The PDK used here is ASAP7 with modified .lib files: the timing, capacitance and power values were changed, while the .lef, .gds and wire RC files are unchanged. All results below are for the modified .lib, and differ from what the original PDK gives.

`src/rtl/apb_master_if.sv`:
```
// Bus bundle for apb_master: the host-side command/response handshake
// and the APB signals towards the FIFO-bridge responder.
// The master modport is the initiator's view. The slave modport is the
// view of everything around it: the host plus the APB responder.
interface apb_master_if;
  // host command channel
  logic       CMD_VALID;
  logic       CMD_READY;
  logic       CMD_WRITE;
  logic [7:0] CMD_ADDR;
  logic [7:0] CMD_WDATA;
  // host response channel
  logic       RSP_VALID;
  logic [7:0] RSP_RDATA;
  logic       RSP_ERR;
  logic       BUSY;
  // APB bus
  logic       PSELx;
  logic       PENABLE;
  logic       PWRITE;
  logic [7:0] PADDR;
  logic [7:0] PWDATA;
  logic       PREADY;
  logic [7:0] PRDATA;

  modport master (
    input  CMD_VALID, CMD_WRITE, CMD_ADDR, CMD_WDATA, PREADY, PRDATA,
    output CMD_READY, RSP_VALID, RSP_RDATA, RSP_ERR, BUSY,
           PSELx, PENABLE, PWRITE, PADDR, PWDATA
  );

  modport slave (
    output CMD_VALID, CMD_WRITE, CMD_ADDR, CMD_WDATA, PREADY, PRDATA,
    input  CMD_READY, RSP_VALID, RSP_RDATA, RSP_ERR, BUSY,
           PSELx, PENABLE, PWRITE, PADDR, PWDATA
  );
endinterface

```
`src/rtl/apb_master.sv`:
```
// apb_master: single-outstanding APB initiator on the 8-bit I2C-APB bus.
// Each accepted command becomes one SETUP + ACCESS transfer, and the
// result comes back as a one-cycle RSP_VALID pulse.
// Optional feature macro: APB_MASTER_TIMEOUT_EN. When it is defined, an
// ACCESS phase that sees no PREADY for TIMEOUT edges is aborted with
// RSP_ERR=1. When it is undefined, ACCESS waits for PREADY indefinitely.
module apb_master #(
  parameter int TIMEOUT = 16
) (
  input logic          PCLK,
  input logic          PRESET,
  apb_master_if.master bus
);

  typedef enum logic [1:0] {IDLE, SETUP, ACCESS} state_t;

  state_t state;
  state_t state_nxt;
  logic   accept;
  logic   done_ok;
  logic   done_to;

  // An illegal TIMEOUT is caught while the design is elaborated.
  if (TIMEOUT < 1 || TIMEOUT > 255) begin : g_bad_timeout
    $error("apb_master: TIMEOUT must be in 1..255");
  end

  assign accept  = (state == IDLE) && bus.CMD_VALID;
  assign done_ok = (state == ACCESS) && bus.PREADY;

`ifdef APB_MASTER_TIMEOUT_EN
  localparam logic [7:0] TIMEOUT_LAST = 8'(TIMEOUT - 1);

  logic [7:0] wait_cnt;
  logic       rsp_err_q;

  // Abort when the TIMEOUT-th ACCESS edge also arrives without PREADY.
  assign done_to = (state == ACCESS) && !bus.PREADY && (wait_cnt == TIMEOUT_LAST);

  // Count ACCESS edges without PREADY. The count restarts while in SETUP.
  always_ff @(posedge PCLK) begin
    if (PRESET) begin
      wait_cnt <= 8'd0;
    end else if (state == SETUP) begin
      wait_cnt <= 8'd0;
    end else if (state == ACCESS && !bus.PREADY) begin
      wait_cnt <= wait_cnt + 8'd1;
    end
  end

  // The error flag is set by a timeout, cleared by a normal completion,
  // and held between completions.
  always_ff @(posedge PCLK) begin
    if (PRESET) begin
      rsp_err_q <= 1'b0;
    end else if (done_ok) begin
      rsp_err_q <= 1'b0;
    end else if (done_to) begin
      rsp_err_q <= 1'b1;
    end
  end

  assign bus.RSP_ERR = rsp_err_q;
`else
  assign done_to     = 1'b0;
  assign bus.RSP_ERR = 1'b0;
`endif

  // State register.
  // NOTE: sequential state uses non-blocking assignments, so every flop
  // samples values from before the edge, whatever order the blocks run in.
  always_ff @(posedge PCLK) begin
    if (PRESET) begin
      state <= IDLE;
    end else begin
      state <= state_nxt;
    end
  end

  // Next-state logic: IDLE -> SETUP -> ACCESS -> (wait)* -> IDLE.
  // NOTE: each always_comb assigns its default first, so no path through
  // the case statement can leave a latch behind.
  always_comb begin
    state_nxt = state;
    case (state)
      IDLE:    if (accept) state_nxt = SETUP;
      SETUP:   state_nxt = ACCESS;
      ACCESS:  if (done_ok || done_to) state_nxt = IDLE;
      default: state_nxt = IDLE;
    endcase
  end

  // Bus control and handshake outputs are decoded from the state alone.
  always_comb begin
    bus.PSELx     = 1'b0;
    bus.PENABLE   = 1'b0;
    bus.CMD_READY = 1'b0;
    bus.BUSY      = (state != IDLE);
    case (state)
      IDLE:    bus.CMD_READY = 1'b1;
      SETUP:   bus.PSELx     = 1'b1;
      ACCESS: begin
        bus.PSELx   = 1'b1;
        bus.PENABLE = 1'b1;
      end
      default: bus.CMD_READY = 1'b0;
    endcase
  end

  // Capture the address phase on accept and the response on completion.
  // NOTE: these are plain flops, not a memory, so every one of them is
  // reset and no X can escape onto the bus after PRESET.
  always_ff @(posedge PCLK) begin
    if (PRESET) begin
      bus.PWRITE    <= 1'b0;
      bus.PADDR     <= 8'h00;
      bus.PWDATA    <= 8'h00;
      bus.RSP_VALID <= 1'b0;
      bus.RSP_RDATA <= 8'h00;
    end else begin
      bus.RSP_VALID <= done_ok || done_to;
      if (accept) begin
        bus.PWRITE <= bus.CMD_WRITE;
        bus.PADDR  <= bus.CMD_ADDR;
        bus.PWDATA <= bus.CMD_WDATA;
      end
      if (done_ok) begin
        bus.RSP_RDATA <= bus.PWRITE ? 8'h00 : bus.PRDATA;
      end else if (done_to) begin
        bus.RSP_RDATA <= 8'h00;
      end
    end
  end

endmodule

```
`src/flat_wrapper.sv`:
```
// flat-port wrapper written by rule: the top's interface ports become plain ports
module apb_master_flat 
#(
  parameter int TIMEOUT = 16
)
  (PCLK, PRESET, bus_CMD_VALID, bus_CMD_WRITE, bus_CMD_ADDR, bus_CMD_WDATA, bus_PREADY, bus_PRDATA, bus_CMD_READY, bus_RSP_VALID, bus_RSP_RDATA, bus_RSP_ERR, bus_BUSY, bus_PSELx, bus_PENABLE, bus_PWRITE, bus_PADDR, bus_PWDATA);
  apb_master_if bus_i ();
  input logic PCLK;
  input logic PRESET;
  input wire logic [$bits(bus_i.CMD_VALID)-1:0] bus_CMD_VALID;
  input wire logic [$bits(bus_i.CMD_WRITE)-1:0] bus_CMD_WRITE;
  input wire logic [$bits(bus_i.CMD_ADDR)-1:0] bus_CMD_ADDR;
  input wire logic [$bits(bus_i.CMD_WDATA)-1:0] bus_CMD_WDATA;
  input wire logic [$bits(bus_i.PREADY)-1:0] bus_PREADY;
  input wire logic [$bits(bus_i.PRDATA)-1:0] bus_PRDATA;
  output wire logic [$bits(bus_i.CMD_READY)-1:0] bus_CMD_READY;
  output wire logic [$bits(bus_i.RSP_VALID)-1:0] bus_RSP_VALID;
  output wire logic [$bits(bus_i.RSP_RDATA)-1:0] bus_RSP_RDATA;
  output wire logic [$bits(bus_i.RSP_ERR)-1:0] bus_RSP_ERR;
  output wire logic [$bits(bus_i.BUSY)-1:0] bus_BUSY;
  output wire logic [$bits(bus_i.PSELx)-1:0] bus_PSELx;
  output wire logic [$bits(bus_i.PENABLE)-1:0] bus_PENABLE;
  output wire logic [$bits(bus_i.PWRITE)-1:0] bus_PWRITE;
  output wire logic [$bits(bus_i.PADDR)-1:0] bus_PADDR;
  output wire logic [$bits(bus_i.PWDATA)-1:0] bus_PWDATA;
  assign bus_i.CMD_VALID = bus_CMD_VALID;
  assign bus_i.CMD_WRITE = bus_CMD_WRITE;
  assign bus_i.CMD_ADDR = bus_CMD_ADDR;
  assign bus_i.CMD_WDATA = bus_CMD_WDATA;
  assign bus_i.PREADY = bus_PREADY;
  assign bus_i.PRDATA = bus_PRDATA;
  assign bus_CMD_READY = bus_i.CMD_READY;
  assign bus_RSP_VALID = bus_i.RSP_VALID;
  assign bus_RSP_RDATA = bus_i.RSP_RDATA;
  assign bus_RSP_ERR = bus_i.RSP_ERR;
  assign bus_BUSY = bus_i.BUSY;
  assign bus_PSELx = bus_i.PSELx;
  assign bus_PENABLE = bus_i.PENABLE;
  assign bus_PWRITE = bus_i.PWRITE;
  assign bus_PADDR = bus_i.PADDR;
  assign bus_PWDATA = bus_i.PWDATA;
  apb_master #(.TIMEOUT(TIMEOUT)) u_core (.PCLK(PCLK), .PRESET(PRESET), .bus(bus_i));
endmodule
```
`config.mk`:
```
export PLATFORM = asap7
export DESIGN_NAME = apb_master_flat
export DESIGN_NICKNAME = d
export VERILOG_FILES = /design/src/rtl/apb_master_if.sv /design/src/rtl/apb_master.sv /design/src/flat_wrapper.sv
export SDC_FILE = /design/constraint.sdc
export NUM_CORES = 1
export LEC_CHECK = 0
export ABC_AREA = 0
export BUFFER_PORTS_ARGS = -buffer_cell BUFx3_ASAP7_75t_R
export CAP_MARGIN = 20
export CORE_ASPECT_RATIO = 0.75
export CORE_MARGIN = 1.2
export CORE_UTILIZATION = 30
export CORNER = TC
export DETAILED_ROUTE_END_ITERATION = 6
export GPL_TIMING_DRIVEN = 0
export PLACE_DENSITY = 0.59
export SLEW_MARGIN = 10
export SYNTH_ARGS = -nofsm -noshare
export SYNTH_HDL_FRONTEND = slang
export SYNTH_SLANG_ARGS = --single-unit
export TC_NLDM_LIB_FILES = /design/modified/asap7sc7p5t_AO_RVT_TT_nldm_211120.lib /design/modified/asap7sc7p5t_INVBUF_RVT_TT_nldm_220122.lib /design/modified/asap7sc7p5t_OA_RVT_TT_nldm_211120.lib /design/modified/asap7sc7p5t_SIMPLE_RVT_TT_nldm_211120.lib /design/modified/asap7sc7p5t_SEQ_RVT_TT_nldm_220123.lib
```
`constraint.sdc`:
```
# times in ps, capacitances in fF
create_clock -name PCLK -period 310 [get_ports PCLK]
set_input_delay 62 -clock PCLK [delete_from_list [all_inputs] [get_ports PCLK]]
set_output_delay 62 -clock PCLK [all_outputs]
set_load 5 [all_outputs]
```
`asap7_excerpts/config.mk`:
```
# Some lines of asap7/config.mk
# The design's config.mk overrides what is set with ?=.
export DONT_USE_CELLS          = *x1p*_ASAP7* *xp*_ASAP7*
export DONT_USE_CELLS          += SDF* ICG*
export PLACE_DENSITY ?= 0.60
export MIN_ROUTING_LAYER       ?= M2
export MIN_CLK_ROUTING_LAYER   ?= M4
export MAX_ROUTING_LAYER       ?= M7
```
`asap7_excerpts/tech.lef`:
```
# Some lines of asap7/lef/asap7_tech_1x_201209.lef
LAYER M2
  TYPE ROUTING ;
  DIRECTION HORIZONTAL ;
  WIDTH 0.018 ;
  PITCH 0.045 0.036 ;
END M2
LAYER M3
  TYPE ROUTING ;
  DIRECTION VERTICAL ;
  PITCH 0.036 ;
  WIDTH 0.018 ;
END M3
LAYER M4
  TYPE ROUTING ;
  DIRECTION HORIZONTAL ;
  PITCH 0.048 ;
  WIDTH 0.024 ;
END M4
LAYER M5
  TYPE ROUTING ;
  DIRECTION VERTICAL ;
  PITCH 0.048 ;
  WIDTH 0.024 ;
END M5
LAYER M6
  TYPE ROUTING ;
  DIRECTION HORIZONTAL ;
  PITCH 0.064 ;
  WIDTH 0.032 ;
END M6
LAYER M7
  TYPE ROUTING ;
  DIRECTION VERTICAL ;
  PITCH 0.064 ;
  WIDTH 0.032 ;
  TYPE ROUTING ;
  DIRECTION VERTICAL ;
END M7
# Some lines of asap7/lef/asap7sc7p5t_28_R_1x_220121a.lef
SITE asap7sc7p5t
  CLASS CORE ;
  SIZE 0.054 BY 0.270 ;
END asap7sc7p5t
```
`asap7_excerpts/setRC.tcl`:
```
# Some lines of asap7/setRC.tcl
# kohm/um and fF/um, for estimates until the routed wires are extracted.
set_layer_rc -layer M2 -resistance 4.62311E-02 -capacitance 1.84542E-01
set_layer_rc -layer M3 -resistance 3.63251E-02 -capacitance 1.53955E-01
set_layer_rc -layer M4 -resistance 2.03083E-02 -capacitance 1.89434E-01
set_layer_rc -layer M5 -resistance 1.93005E-02 -capacitance 1.71593E-01
set_layer_rc -layer M6 -resistance 1.18619E-02 -capacitance 1.76146E-01
set_layer_rc -layer M7 -resistance 1.25311E-02 -capacitance 1.47030E-01
set_wire_rc -signal -resistance 3.23151E-02 -capacitance 1.73323E-01
set_wire_rc -clock -resistance 5.13971E-02 -capacitance 1.44549E-01
```
`asap7_excerpts/modified/cells.lib`:
```
/* Modified .lib (not the original ASAP7 values) */
/* Excerpt of the modified library that the flow read. Cells: for some kinds of gate, the type with
   the most instances after synthesis of the first run. Some cells of the worst setup path after
   layout of the first run are included. Delay tables are given for some arcs of that path, cut to
   the rows and columns near its slews and loads. Further tables are examples, with their first few
   index points only. Units and nominal conditions, the same in each file, are given once.
   Everything else is left out. */
/* /design/modified/asap7sc7p5t_AO_RVT_TT_nldm_211120.lib (modified) */
library (asap7sc7p5t_AO_RVT_TT_nldm_211120) {
  delay_model : table_lookup;
  capacitive_load_unit (1,ff);
  leakage_power_unit : "1pW";
  time_unit : "1ps";
  voltage_unit : "1V";
  nom_voltage : 0.7;
  lu_table_template (delay_template_7x7_x1) {
    variable_1 : input_net_transition;
    variable_2 : total_output_net_capacitance;
  }
  cell (AO21x1_ASAP7_75t_R) {
    area : 0.08748;
    leakage_power () {
      value : 117.693;
    }
    pin (Y) {
      direction : output;
      function : "(A1 * A2) + (B)";
      max_capacitance : 46.08;
      timing () {
        related_pin : "A1";
        timing_sense : positive_unate;
        timing_type : combinational;
        cell_rise (delay_template_7x7_x1) {
          index_1 ("5, 10");
          index_2 ("0.72, 1.44");
          values ( \
            "16.3236, 19.5276", \
            "17.4083, 20.6107" \
          );
        }
      }
    }
    pin (A1) {
      direction : input;
      capacitance : 0.683911;
    }
    pin (A2) {
      direction : input;
      capacitance : 0.701125;
    }
    pin (B) {
      direction : input;
      capacitance : 0.702007;
    }
  }
}
/* /design/modified/asap7sc7p5t_INVBUF_RVT_TT_nldm_220122.lib (modified) */
library (asap7sc7p5t_INVBUF_RVT_TT_nldm_211120) {
  lu_table_template (delay_template_7x7_x1) {
    variable_1 : input_net_transition;
    variable_2 : total_output_net_capacitance;
  }
  power_lut_template (power_template_7x7_x1) {
    variable_1 : input_transition_time;
    variable_2 : total_output_net_capacitance;
  }
  cell (BUFx6f_ASAP7_75t_R) {
    area : 0.1458;
    leakage_power () {
      value : 351.974;
    }
    pin (Y) {
      direction : output;
      function : "A";
      max_capacitance : 184.32;
      timing () {
        related_pin : "A";
        timing_sense : positive_unate;
        timing_type : combinational;
        cell_fall (delay_template_7x7_x1) {
          index_1 ("10, 20, 40");
          index_2 ("2.88, 5.76, 11.52");
          values ( \
            "17.8627, 20.1356, 23.9406", \
            "21.473, 23.7137, 27.5192", \
            "27.5464, 29.8983, 33.836" \
          );
        }
      }
      internal_power () {
        related_pin : "A";
        rise_power (power_template_7x7_x1) {
          index_1 ("5, 10, 20");
          index_2 ("2.88, 5.76, 11.52");
          values ( \
            "0.470676, 0.491997, 0.513262", \
            "0.460986, 0.480776, 0.502288", \
            "0.447414, 0.463908, 0.482369" \
          );
        }
      }
    }
    pin (A) {
      direction : input;
      capacitance : 1.11867;
    }
  }
  cell (INVx1_ASAP7_75t_R) {
    area : 0.04374;
    leakage_power () {
      value : 49.624;
    }
    pin (Y) {
      direction : output;
      function : "!A";
      max_capacitance : 46.08;
      timing () {
        related_pin : "A";
        timing_sense : negative_unate;
        timing_type : combinational;
        cell_fall (delay_template_7x7_x1) {
          index_1 ("40, 80");
          index_2 ("0.72, 1.44");
          values ( \
            "12.3402, 16.575", \
            "16.1425, 22.0576" \
          );
        }
      }
    }
    pin (A) {
      direction : input;
      capacitance : 0.719116;
    }
  }
}
/* /design/modified/asap7sc7p5t_OA_RVT_TT_nldm_211120.lib (modified) */
library (asap7sc7p5t_OA_RVT_TT_nldm_211120) {
  lu_table_template (delay_template_7x7_x1) {
    variable_1 : input_net_transition;
    variable_2 : total_output_net_capacitance;
  }
  power_lut_template (power_template_7x7_x1) {
    variable_1 : input_transition_time;
    variable_2 : total_output_net_capacitance;
  }
  cell (OA211x2_ASAP7_75t_R) {
    area : 0.11664;
    leakage_power () {
      value : 261.436;
    }
    pin (Y) {
      direction : output;
      function : "(A1 * B * C) + (A2 * B * C)";
      max_capacitance : 92.16;
      timing () {
        related_pin : "A1";
        timing_sense : positive_unate;
        timing_type : combinational;
        cell_rise (delay_template_7x7_x1) {
          index_1 ("5, 10");
          index_2 ("1.44, 2.88");
          values ( \
            "27.6122, 32.0065", \
            "29.0911, 33.4909" \
          );
        }
      }
      internal_power () {
        related_pin : "C";
        when : "(!A1 * A2 * B)";
        rise_power (power_template_7x7_x1) {
          index_1 ("5, 10, 20");
          index_2 ("1.44, 2.88");
          values ( \
            "0.176977, 0.182791", \
            "0.175124, 0.181068", \
            "0.173804, 0.179292" \
          );
        }
      }
    }
    pin (A1) {
      direction : input;
      capacitance : 0.444164;
    }
    pin (A2) {
      direction : input;
      capacitance : 0.470386;
    }
    pin (B) {
      direction : input;
      capacitance : 0.358369;
    }
    pin (C) {
      direction : input;
      capacitance : 0.368053;
    }
  }
}
/* /design/modified/asap7sc7p5t_SIMPLE_RVT_TT_nldm_211120.lib (modified) */
library (asap7sc7p5t_SIMPLE_RVT_TT_nldm_211120) {
  lu_table_template (delay_template_7x7_x1) {
    variable_1 : input_net_transition;
    variable_2 : total_output_net_capacitance;
  }
  cell (AND2x2_ASAP7_75t_R) {
    area : 0.08748;
    leakage_power () {
      value : 143.795;
    }
    pin (Y) {
      direction : output;
      function : "(A * B)";
      max_capacitance : 92.16;
      timing () {
        related_pin : "B";
        timing_sense : positive_unate;
        timing_type : combinational;
        cell_fall (delay_template_7x7_x1) {
          index_1 ("10, 20, 40");
          index_2 ("1.44, 2.88, 5.76");
          values ( \
            "29.598, 34.0476, 41.6194", \
            "34.8527, 39.2734, 46.8661", \
            "44.0906, 48.6648, 56.234" \
          );
        }
      }
    }
    pin (A) {
      direction : input;
      capacitance : 0.536492;
    }
    pin (B) {
      direction : input;
      capacitance : 0.584217;
    }
  }
  cell (NAND2x1_ASAP7_75t_R) {
    area : 0.08748;
    leakage_power () {
      value : 98.5343;
    }
    pin (Y) {
      direction : output;
      function : "(!A) + (!B)";
      max_capacitance : 46.08;
      timing () {
        related_pin : "A";
        timing_sense : negative_unate;
        timing_type : combinational;
        cell_rise (delay_template_7x7_x1) {
          index_1 ("5, 10");
          index_2 ("0.72, 1.44");
          values ( \
            "15.6694, 20.1454", \
            "18.2597, 22.8825" \
          );
        }
      }
    }
    pin (A) {
      direction : input;
      capacitance : 0.831754;
    }
    pin (B) {
      direction : input;
      capacitance : 0.831878;
    }
  }
  cell (NOR2x1_ASAP7_75t_R) {
    area : 0.08748;
    leakage_power () {
      value : 128.839;
    }
    pin (Y) {
      direction : output;
      function : "(!A * !B)";
      max_capacitance : 46.08;
      timing () {
        related_pin : "A";
        timing_sense : negative_unate;
        timing_type : combinational;
        cell_rise (delay_template_7x7_x1) {
          index_1 ("5, 10, 20");
          index_2 ("0.72, 1.44");
          values ( \
            "12.7247, 16.5714", \
            "14.7862, 18.6633", \
            "18.0593, 22.3734" \
          );
        }
      }
    }
    pin (A) {
      direction : input;
      capacitance : 0.901224;
    }
    pin (B) {
      direction : input;
      capacitance : 0.915462;
    }
  }
  cell (OR2x2_ASAP7_75t_R) {
    area : 0.08748;
    leakage_power () {
      value : 204.253;
    }
    pin (Y) {
      direction : output;
      function : "(A) + (B)";
      max_capacitance : 92.16;
      timing () {
        related_pin : "B";
        timing_sense : positive_unate;
        timing_type : combinational;
        cell_fall (delay_template_7x7_x1) {
          index_1 ("5, 10, 20");
          index_2 ("1.44, 2.88");
          values ( \
            "33.8829, 39.0083", \
            "35.9071, 41.0085", \
            "40.7093, 45.8117" \
          );
        }
      }
    }
    pin (A) {
      direction : input;
      capacitance : 0.430709;
    }
    pin (B) {
      direction : input;
      capacitance : 0.442649;
    }
  }
  cell (TIELOx1_ASAP7_75t_R) {
    area : 0.04374;
    leakage_power () {
      value : 2.61583;
    }
    pin (L) {
      direction : output;
      function : "0";
    }
  }
}
/* /design/modified/asap7sc7p5t_SEQ_RVT_TT_nldm_220123.lib (modified) */
library (asap7sc7p5t_SEQ_RVT_TT_nldm_220123) {
  lu_table_template (delay_template_7x7) {
    variable_1 : input_net_transition;
    variable_2 : total_output_net_capacitance;
  }
  power_lut_template (passive_power_template_7x1) {
    variable_1 : input_transition_time;
  }
  cell (DFFHQNx1_ASAP7_75t_R) {
    area : 0.2916;
    leakage_power () {
      value : 190.682;
    }
    pin (QN) {
      direction : output;
      function : "IQN";
      max_capacitance : 46.08;
      timing () {
        related_pin : "CLK";
        timing_sense : non_unate;
        timing_type : rising_edge;
        cell_rise (delay_template_7x7) {
          index_1 ("40, 80");
          index_2 ("2.88, 5.76");
          values ( \
            "102.339, 121.761", \
            "113.191, 132.619" \
          );
        }
      }
    }
    pin (CLK) {
      direction : input;
      capacitance : 0.474736;
      internal_power () {
        when : "(!D * !QN)";
        fall_power (passive_power_template_7x1) {
          index_1 ("5, 10, 20");
          values ( \
            "0.77468, 0.770047, 0.762083" \
          );
        }
      }
    }
    pin (D) {
      direction : input;
      capacitance : 0.558822;
    }
    ff (IQN,IQNN) {
      clocked_on : "CLK";
      next_state : "!D";
    }
  }
}
```
Results with the modified .lib:
# After elaboration in Yosys (flattened, before gate mapping)
# Cells that the tools add are included.
# word_totals
reg_bits	28
elab_cells	24
# op_classes
reduce_logical	6
n_eq_ne	4
n_mux	8
# op_table
cell	count
$mux W8	2
$pmux W2 S3	1
$mux W2	2
$ne A2 B1 Y1 const B	2
$mux W1	3
$eq A2 B1 Y1 const B	1
$eq A2 B2 Y1 const B	1
$logic_and A1 B1 Y1	2
$logic_not A2 Y1	1
$reduce_and A2 Y1	1
$reduce_bool A2 Y1	1
$reduce_or A2 Y1	1

# Longest topological paths before layout
# Gate-level depths: netlist of the first run.
# logic_depth
ltp_word	4
depth_mapped	6
ltp_nobuf	3

# Least setup slack after synthesis of the first run
# No wires, ideal clock.
# synth_path
kind	reg2out
startpoint	reg u_core.state[1]
endpoint	out bus_PSELx
required_time_ps	248.0
path_slack_ps	14.0
arrival_ps	234.0
n_path_buf	1
stages_incl_launch_ff	5
path_cell_list	DFFHQNx1 BUFx6f INVx1 AND2x2 OR2x2
# synth_via
elab_chain_len	3
word_cells_on_any_way	4
classes_between	eq/ne: 2; mux: 1; reduce/logical: 1
# synth_lines
element	line	rtl
start, declared	apb_master.sv:17	state_t state;
start signal, assigned	apb_master.sv:76	state <= state_nxt;
$eq A2 B1 Y1 / $eq A2 B2 Y1 (equally long branches)	apb_master.sv:99	case (state)
$reduce_or A2 Y1 (no source line) (*)	-	
$mux W1 (*)	apb_master.sv:99	
end, declared	flat_wrapper.sv:21	output wire logic [$bits(bus_i.PSELx)-1:0] bus_PSELx;
# Every way passes the cells marked *; elsewhere a longest branch is shown, timed or not.

# Worst setup path in the final report of the first run
# layout_path
startpoint	reg u_core.state[0]
endpoint	out bus_PSELx
# The elaborated chain is that of the path after synthesis.

# Use of the excerpt's cells after synthesis of the first run
# synth_cell_usage
cell_type	count	total_area_um2
INVx1	30	1.312
DFFHQNx1	28	8.165
NAND2x1	17	1.487
OA211x2	16	1.866
BUFx6f	14	2.041
AND2x2	10	0.875
NOR2x1	9	0.787
AO21x1	8	0.700
OR2x2	1	0.087
TIELOx1	1	0.044
types not in the excerpt (10)	30	3.047
total	164	20.412

# Slew, load and delay along the final worst setup path of the first run
# With extracted wires. A load is pins plus wire; the timer also models wire resistance, so a delay can differ from the table's value at that load.
# layout_path_start
kind	reg2out
launch_clock_arrival_ps	51.7
# layout_path_arcs
cell_type	arc	edge_in_out	input_wire_delay_ps	in_slew_ps	load_cap_fF	arc_delay_ps
DFFHQNx1	CLK to QN	rise to rise	0.0	47.7	3.21	106.6
INVx1	A to Y	rise to fall	0.2	59.0	1.37	18.6
AND2x2	B to Y	fall to fall	0.1	20.9	1.25	34.7
OR2x2	B to Y	fall to fall	0.1	13.3	1.22	36.7
BUFx6f	A to Y	fall to fall	0.1	15.4	5.25	21.3
# layout_path_end
arrival_ps	270.7
required_time_ps	248.0
path_slack_ps	-22.7

Results with the modified .lib:
==> impl_results.md, run 1 <==
* Status: finished, violations left
* Violated checks: negative setup slack
* Pre-CTS setup slack at 11.9 ps
* Worst EP required at 248 ps
* Storage cell area at 8.16 µm²
* Row cnt at 25
* Starting density of the core at 32.0%
* CTS max path bufs at 2
* DR vias/cell at 5.27
* Final worst-path cycle share at 107%
* HPWL after DPL at 323 µm
* Final Instance Area at 27.6 µm²
* Via count at 1466
* Clk_skew at 5.80 ps
* # DRC at 0
* Drt initial violations at 37
* Final Hold Fails at 0
* # setup viols final at 3
* Multi-input gate area at 7.79 µm²
* Chip width at 11.9 µm
* Post-Syn Area at 20.4 µm²
* Filler cells at 373
* Vias in the first global route at 1495
* Post-placement cell count at 270
* Largest net degree at the start of global routing at 16
* Worst-skew pair later-pin latency at 52 ps
* WL M3 at 147 µm
* Reg power frac at 55.8%
* Routed WL per cell at 1.47 µm
* Drt total wl at 408 µm
* Core area at 63.8 µm²
* First-pass GRT wire length at 650 µm
* Fin. max-slew vios at 0
* Post-Synthesis Cells at 164
* Max Freq at 3.01 GHz
* Fin cells at 278
* Crit. Startpoint: u_core.state[0]$_SDFFE_PP0P_
* WS Path Type: flop to primary output
* CTS Root Cell: BUFx2
* Clock power share at 16.0%
* M4 Wirelength at 51 µm
* CP startpoint kind: flop
* Switch Pwr at 0.0723 mW
* VDD IR max at 2.71 mV
* Post-route ant nets at 0
* CTS Sinks at 28
* Chip Height at 9.54 µm
* Post-synthesis sequential area ratio at 40.0%
* Ys Warns at 1
* CP Capture Type: primary output
* H-tree depth at 1
* Slew @ Worst Pin at 67.2 ps
* Syn Nets at 193
* GR Util All Layers at 4.52%
* Crit path cell chain: INVx1 > AND2x2 > OR2x2 > BUFx6f
* DP Area at 26.8 µm²
* Fin worst setup slack at -22.7 ps
* Per-instance average area after synthesis at 0.124 µm²
* Antenna fix cells at 0
* Hold Startpoint: PRESET
* Crit path buf inv count at 2
* Cell area power density at 10300 nW/µm²
* TritonCTS buffer count at 3
* Hold bufs inserted after CTS at 0
* Worst EP arrival at 271 ps
* Cell internal pwr at 0.213 mW
* Slew HR at 79.0%
* CTS tree: built
* Final net count at 258
* Num ports at 60
* Die ar. at 114 µm²
* Total Neg Setup Slack at -55.8 ps
* CP delay by family, top: flip-flops
* FF-to-FF Start: u_core.state[0]$_SDFFE_PP0P_
* Global placement routability congestion at 0.513
* Worst-path fanout max at 4
* Leakage power at 26.6 nW
* Worst Hold Margin at 16.1 ps
* Switch share at 25.3%
* HP Class: input pin to flop
* Ratio of cells with drive above 1 in the final layout at 54.8%
* Power Total at 0.285 mW
* Max-Cap Viols at 0
* M2 wire length at 173 µm
* Drt pass-1 iters at 2
* Core Util, Final at 43.3%
* Reg clk slew, reported paths at 48 ps
* Biggest cell delay along the critical path at 107 ps
* Cell variety after synth at 20
* IO Port Bufs at 56
* Final min period at 333 ps
* Max stage delay cell, worst path: DFFHQNx1
* Area Growth Syn to Fin at 35.2%
* Synth Register Bits at 28
* Comb power frac at 28.2%
* Unrepaired setup endpoints after global routing: yes
* Remaining global-route overflow at 0
## power by group through the flow
stage	sequential (mW)	combinational (mW)	clock (mW)
6_report	0.159	0.0804	0.0456
4_1_cts	0.159	0.0809	0.0480
3_3_place_gp	0.166	0.0785	0
5_1_grt	0.160	0.0841	0.0504
3_5_place_dp	0.166	0.0786	0
2_1_floorplan	0.166	0.0567	0
## path summary, 6_finish.rpt
path                            depth (start not counted)  slack [ps]                                    to
worst max-delay path                                    4         -23                             bus_PSELx
worst min-delay path                                    2          16          u_core.state[0]$_SDFFE_PP0P_
worst max register to register                          5          17     u_core.bus.PWDATA[1]$_SDFFE_PP0P_
worst min register to register                          2          96  u_core.bus.RSP_RDATA[5]$_SDFFE_PP0P_
## cells in the mapped netlist
library cell	n	share of area (%)
INVx1	30	6.4
DFFHQNx1	28	40
NAND2x1	17	7.3
OA211x2	16	9.1
BUFx6f	14	10
BUFx2	12	4.3
AND2x2	10	4.3
NOR2x1	9	3.9
AND5x1	8	4.6
AO21x1	8	3.4
BUFx3	2	0.86
OA21x2	2	1.0
AND3x1	1	0.43
AND4x1	1	0.50
INVx3	1	0.36
NAND3x2	1	1.4
OA31x2	1	1.1
OR2x2	1	0.43
OR3x1	1	0.43
TIELOx1	1	0.21
## logic make-up (layout without fill, tap and decap cells)
family,after synthesis,count (layout),synth area share (%)
other,1,1,0.214
buffers and inverters,59,123,21.9
AND/OR/NAND/NOR,49,49,23.2
flip-flops,28,28,40.0
AO/OA/AOI/OAI,27,27,14.6
## cell usage in the layout, fill, tap and decap left out, types with 2 or more instances in the layout
cell,instances
BUFx2,15
BUFx6f,15
OA21x2,2
OA211x2,16
AO21x1,8
BUFx3,61
AND5x1,8
NAND2x1,17
INVx3,2
NOR2x1,9
AND2x2,9
INVx1,29
DFFHQNx1,28
## final cells by class
type | instances | area share, %
repair buffers | 60 | 19.2
clock buffers | 4 | 1.22
tie cells | 1 | 0.158
plain buffers | 28 | 11.2
flip-flops and latches | 28 | 29.6
well taps | 50 | 5.28
inverters | 31 | 5.12
multi-input cells | 76 | 28.2
## layer usage
| layer | GRT usage, % | vias to the layer above | share of wire [%] |
|---|---|---|---|
| M6 | 0 | 0 | 0 |
| M7 | 0 | - | 0 |
| M3 | 7.63 | 86 | 36 |
| M5 | 2.25 | 0 | 8.6 |
| M1 | - | 630 | - |
| M2 | 9.95 | 716 | 42 |
| M4 | 2.48 | 34 | 13 |
## flip-flops by register name (all words and copies together), names as in the netlist
| signal | count |
|---|---|
| u_core.bus.PADDR | 8 |
| u_core.bus.PWDATA | 8 |
| u_core.bus.RSP_RDATA | 8 |
| u_core.state | 2 |
| u_core.bus.PWRITE | 1 |
| u_core.bus.RSP_VALID | 1 |
## repair_timing
action                                  4_1_cts  5_1_grt
endpoints found under the setup margin        4        3
resized for setup                             4        0
pin swaps                                     1        1
setup buffers                                 3        1
Power figures use the tool's default switching activity.
==> inputs of run 2 (changes only) <==
Settings changed: PLACE_DENSITY 0.59 to default, PLACE_DENSITY_LB_ADDON from default to 0.05.
Results with the modified .lib:
==> impl_results.md, run 2 (synthesized netlist as in run 1, its figures left out) <==
* Status: finished, violations left
* Violated checks: negative setup slack
* HP Class: input pin to flop
* Drt initial violations at 51
* DR vias/cell at 5.43
* R2R depth at 6
* Chip Height at 9.54 µm
* CTS Root Cell: BUFx2
* GR Util All Layers at 5.08%
* Max Freq at 3.12 GHz
* Remaining global-route overflow at 0
* Unrepaired setup endpoints after global routing: yes
* Worst EP arrival at 259 ps
* Filler cells at 342
* Global placement routability congestion at 0.561
* Starting density of the core at 32.0%
* Max-Cap Viols at 0
* Leakage power at 28.5 nW
* Worst-skew pair later-pin latency at 51 ps
* Die ar. at 114 µm²
* CP Capture Type: primary output
* Final min period at 321 ps
* Highest routed layer: M5
* M2 wire length at 172 µm
* Ratio of cells with drive above 1 in the final layout at 56.7%
* Biggest cell delay along the critical path at 84 ps
* Area Growth Syn to Fin at 40.1%
* Antenna fix cells at 0
* CTS max path bufs at 2
* IO Port Bufs at 56
* Slew HR at 78.9%
* Most frequent cells in the layout: BUFx3, INVx1, DFFHQNx1, BUFx6f
* Clk_skew at 4.23 ps
* Chip width at 11.9 µm
* # DRC at 0
* CTS tree: built
* CP startpoint kind: flop
* Cell area power density at 9980 nW/µm²
* M4 Wirelength at 39 µm
* Max stage delay cell, worst path: DFFHQNx1
* Drt total wl at 456 µm
* Crit path cell chain: BUFx3 > INVx2 > AND2x4 > OR2x2 > BUFx6f
* Row cnt at 25
* Biggest regs: u_core.bus.PADDR: 8 flops, u_core.bus.PWDATA: 8 flops, u_core.bus.RSP_RDATA: 8 flops
* Worst-path fanout max at 4
* Reg clk slew, reported paths at 45 ps
* Worst Hold Margin at 16.8 ps
* Via count at 1537
* WS Path Type: flop to primary output
* H-tree depth at 1
* Worst EP required at 248 ps
* Crit path buf inv count at 3
* Fin. max-slew vios at 0
* Fin worst setup slack at -10.8 ps
* Routed WL per cell at 1.61 µm
* Post-placement cell count at 270
* Fin cells at 283
* # setup viols final at 2
* Final net count at 264
* Hold Path Depth at 2
* First-pass GRT wire length at 717 µm
* HPWL after DPL at 357 µm
* Slew @ Worst Pin at 67.6 ps
* Drt pass-1 iters at 4
* Commonest non-fill, non-tap cell in the layout: BUFx3
* Post-route ant nets at 0
* CTS Sinks at 28
* Vias in the first global route at 1614
* Stages on worst setup path at 5
* Final Hold Fails at 0
* WL M3 at 207 µm
* TritonCTS buffer count at 3
* Final worst-path cycle share at 103%
* VDD IR max at 2.43 mV
* CP delay by family, top: flip-flops
* Hold bufs inserted after CTS at 0
* Largest net degree at the start of global routing at 15
* Num ports at 60
* Core area at 63.8 µm²
[run 2: cell count changes in the layout (fill, tap and decap cells not counted), sizes merged]
cell / previous run / this run
BUF: 92 / 97
[run 2: power by group]
| group | internal, mW | total (mW) | switching, mW |
|---|---|---|---|
| combinational | 0.0472 | 0.0865 | 0.0393 |
| clock | 0.00959 | 0.0396 | 0.0300 |
| sequential | 0.155 | 0.159 | 0.00414 |
| total | 0.212 | 0.285 | 0.0735 |
[run 2: metal layers]
layer  global-route usage, %  vias to the layer above
M7                         0                        -
M6                         0                        0
M5                      2.44                        0
M4                      2.48                       40
M3                      9.89                       79
M2                      10.0                      777
M1                         -                      641
[run 2: what timing repair did]
| item | 4_1_cts | 5_1_grt |
|---|---|---|
| pin swaps | 3 | 2 |
| setup buffers | 5 | 5 |
| gates cloned | 0 | 0 |
| gates resized for setup | 9 | 8 |
| hold endpoints to repair | 0 | 0 |
| endpoints found under the setup margin | 4 | 3 |
[run 2: metrics by stage]
step	util (%)	area, µm²	total power [mW]	setup slack (ps)	setup TNS (ps)
finish	44.8	28.6	0.285	-10.8	-13.8
global route	44.8	28.6	0.293	-21.7	-38.8
CTS	43.5	27.7	0.283	-11.3	-23.4
detailed placement	42.0	26.8	0.245	11.8	0
global placement	42.0	26.8	0.245	14.4	0
floorplan	-	20.4	0.222	14.0	0
[run 2: layout make-up]
class                           count  area, µm²  area share [%]
Sequential cell                    28       8.16            28.6
Multi-Input combinational cell     76       7.90            27.6
Timing Repair Buffer               66       6.07            21.2
Buffer                             28       3.28            11.5
Inverter                           31       1.46            5.10
Tap cell                           50       1.46            5.10
Clock buffer                        3      0.219           0.765
Tie cell                            1     0.0437           0.153
[run 2: worst paths after layout]
check                                            start                                    to  slack [ps]
setup / recovery          u_core.state[0]$_SDFFE_PP0P_                             bus_PSELx         -11
hold / removal                                  PRESET       u_core.bus.RSP_VALID$_SDFF_PP0_          17
setup reg to reg          u_core.state[1]$_SDFFE_PP0P_     u_core.bus.PWDATA[0]$_SDFFE_PP0P_          24
hold reg to reg   u_core.bus.RSP_RDATA[5]$_SDFFE_PP0P_  u_core.bus.RSP_RDATA[5]$_SDFFE_PP0P_          97
==> inputs of run 3 (changes only) <==
Settings changed: PLACE_DENSITY from default to 0.51, PLACE_DENSITY_LB_ADDON 0.05 to default.
Results with the modified .lib:
==> impl_results.md, run 3 (synthesized netlist as in run 1, its figures left out) <==
* Worst EP required at 248 ps
* WS Path Type: flop to primary output
* Num ports at 60
* CTS max path bufs at 2
* VDD IR max at 2.53 mV
* Starting density of the core at 32.0%
* Switch share at 25.4%
* Vias in the first global route at 1450
* Final net count at 266
* Routed WL per cell at 1.53 µm
* DR vias/cell at 5.31
* CP Capture Type: primary output
* Slew HR at 79.1%
* Reg clk slew, reported paths at 44 ps
* Comb power frac at 29.6%
* Largest net degree at the start of global routing at 15
* Max Freq at 3.00 GHz
* Leakage power at 28.1 nW
* Area Growth Syn to Fin at 39.0%
* First-pass GRT wire length at 672 µm
* Drt initial violations at 33
* H-tree depth at 1
* Slew @ Worst Pin at 66.8 ps
* HP Class: input pin to flop
* Die ar. at 114 µm²
* Fin worst setup slack at -23.7 ps
* Unrepaired setup endpoints after global routing: yes
* # DRC at 0
* CP startpoint kind: flop
* Violated checks: negative setup slack
* HPWL after DPL at 326 µm
* Clock power share at 13.8%
* TritonCTS buffer count at 3
* Drt pass-1 iters at 2
* Status: finished, violations left
* Worst-skew pair later-pin latency at 51 ps
* Reg power frac at 56.6%
* CTS Root Cell: BUFx2
* Post-placement cell count at 270
* Ratio of cells with drive above 1 in the final layout at 56.2%
* Biggest regs: u_core.bus.PADDR: 8 flops, u_core.bus.PWDATA: 8 flops, u_core.bus.RSP_RDATA: 8 flops
* Remaining global-route overflow at 0
* Row cnt at 25
* Antenna fix cells at 0
* Chip Height at 9.54 µm
* Final worst-path cycle share at 108%
* Most frequent cells in the layout: BUFx3, INVx1, DFFHQNx1, BUFx6f, NAND2x1
* Clk_skew at 5.08 ps
* Worst EP arrival at 272 ps
* Via count at 1513
* Global placement routability congestion at 0.515
* CTS tree: built
* Final min period at 334 ps
* Post-route ant nets at 0
* WL M3 at 173 µm
* M2 wire length at 171 µm
* Power Total at 0.281 mW
* Final Hold Fails at 0
* Core area at 63.8 µm²
* # setup viols final at 3
* Max-Cap Viols at 0
* Fin. max-slew vios at 0
* Drt total wl at 435 µm
* IO Port Bufs at 56
* Chip width at 11.9 µm
* Filler cells at 360
* Switch Pwr at 0.0715 mW
* GR Util All Layers at 4.69%
* M4 Wirelength at 46 µm
* Commonest non-fill, non-tap cell in the layout: BUFx3
* Cell area power density at 9920 nW/µm²
* Worst-path fanout max at 4
* Cell internal pwr at 0.210 mW
* CTS Sinks at 28
* Fin cells at 285
run 3: cell types whose count changed in the layout (fill, tap and decap cells not counted), sizes merged:
| cell | delta |
|---|---|
| BUF | +2 |
run 3: power groups by stage:
| stage | clock network (mW) | registers, mW | logic [mW] |
|---|---|---|---|
| after CTS | 0.0406 | 0.159 | 0.0837 |
| after global placement | 0 | 0.166 | 0.0787 |
| after detailed placement | 0 | 0.166 | 0.0785 |
| final | 0.0388 | 0.159 | 0.0832 |
| after global routing | 0.0435 | 0.160 | 0.0870 |
| after floorplan | 0 | 0.166 | 0.0567 |
run 3: path summary, 6_finish.rpt:
kind                                                              to  slack [ps]                                 start  cells after the start
worst max-delay path                                       bus_PSELx         -24          u_core.state[0]$_SDFFE_PP0P_                      4
worst min-delay path                 u_core.bus.RSP_VALID$_SDFF_PP0_          17                                PRESET                      2
worst max register to register  u_core.bus.RSP_RDATA[5]$_SDFFE_PP0P_          11          u_core.state[0]$_SDFFE_PP0P_                      9
worst min register to register  u_core.bus.RSP_RDATA[5]$_SDFFE_PP0P_          96  u_core.bus.RSP_RDATA[5]$_SDFFE_PP0P_                      2
run 3: stage by stage:
stage	area (µm²)	util [%]	worst slack [ps]	hold WS, ps	setup TNS, ps
after CTS	28.1	44.0	-23.1	14.8	-60.0
final	28.4	44.5	-23.7	16.6	-63.8
after detailed placement	26.8	42.0	13.8	84.8	0
after global routing	28.4	44.5	-35.3	12.9	-100
after floorplan	20.4	-	14.0	80.7	0
after global placement	26.8	42.0	13.1	84.9	0
run 3: cell type report:
| class | instances | area [µm²] | area share, % |
|---|---|---|---|
| flip-flops and latches | 28 | 8.16 | 28.8 |
| multi-input cells | 76 | 7.79 | 27.4 |
| repair buffers | 68 | 6.18 | 21.8 |
| plain buffers | 28 | 3.11 | 10.9 |
| well taps | 50 | 1.46 | 5.14 |
| inverters | 31 | 1.41 | 4.98 |
| clock buffers | 3 | 0.219 | 0.771 |
| tie cells | 1 | 0.0437 | 0.154 |
run 3: repair_timing:
| item | in CTS | in global routing |
|---|---|---|
| pin swaps | 2 | 3 |
| resized for setup | 9 | 0 |
| cloned | 0 | 0 |
| endpoints found under the setup margin | 4 | 4 |
| setup buffers | 8 | 6 |
| hold buffers | 0 | 0 |
run 3: metal layers:
layer	track usage [%]	part of all wire, %	up-vias
M7	0	0	-
M6	0	0	0
M5	2.86	9.9	0
M4	2.37	11	39
M3	7.71	40	93
M2	10.3	39	736
M1	-	-	645
run 3: critical path, stage by stage, from the launching register on:
cell and delay [ps]:
DFFHQNx1 108, INVx1 19, AND2x2 35, OR2x2 37, BUFx6f 21
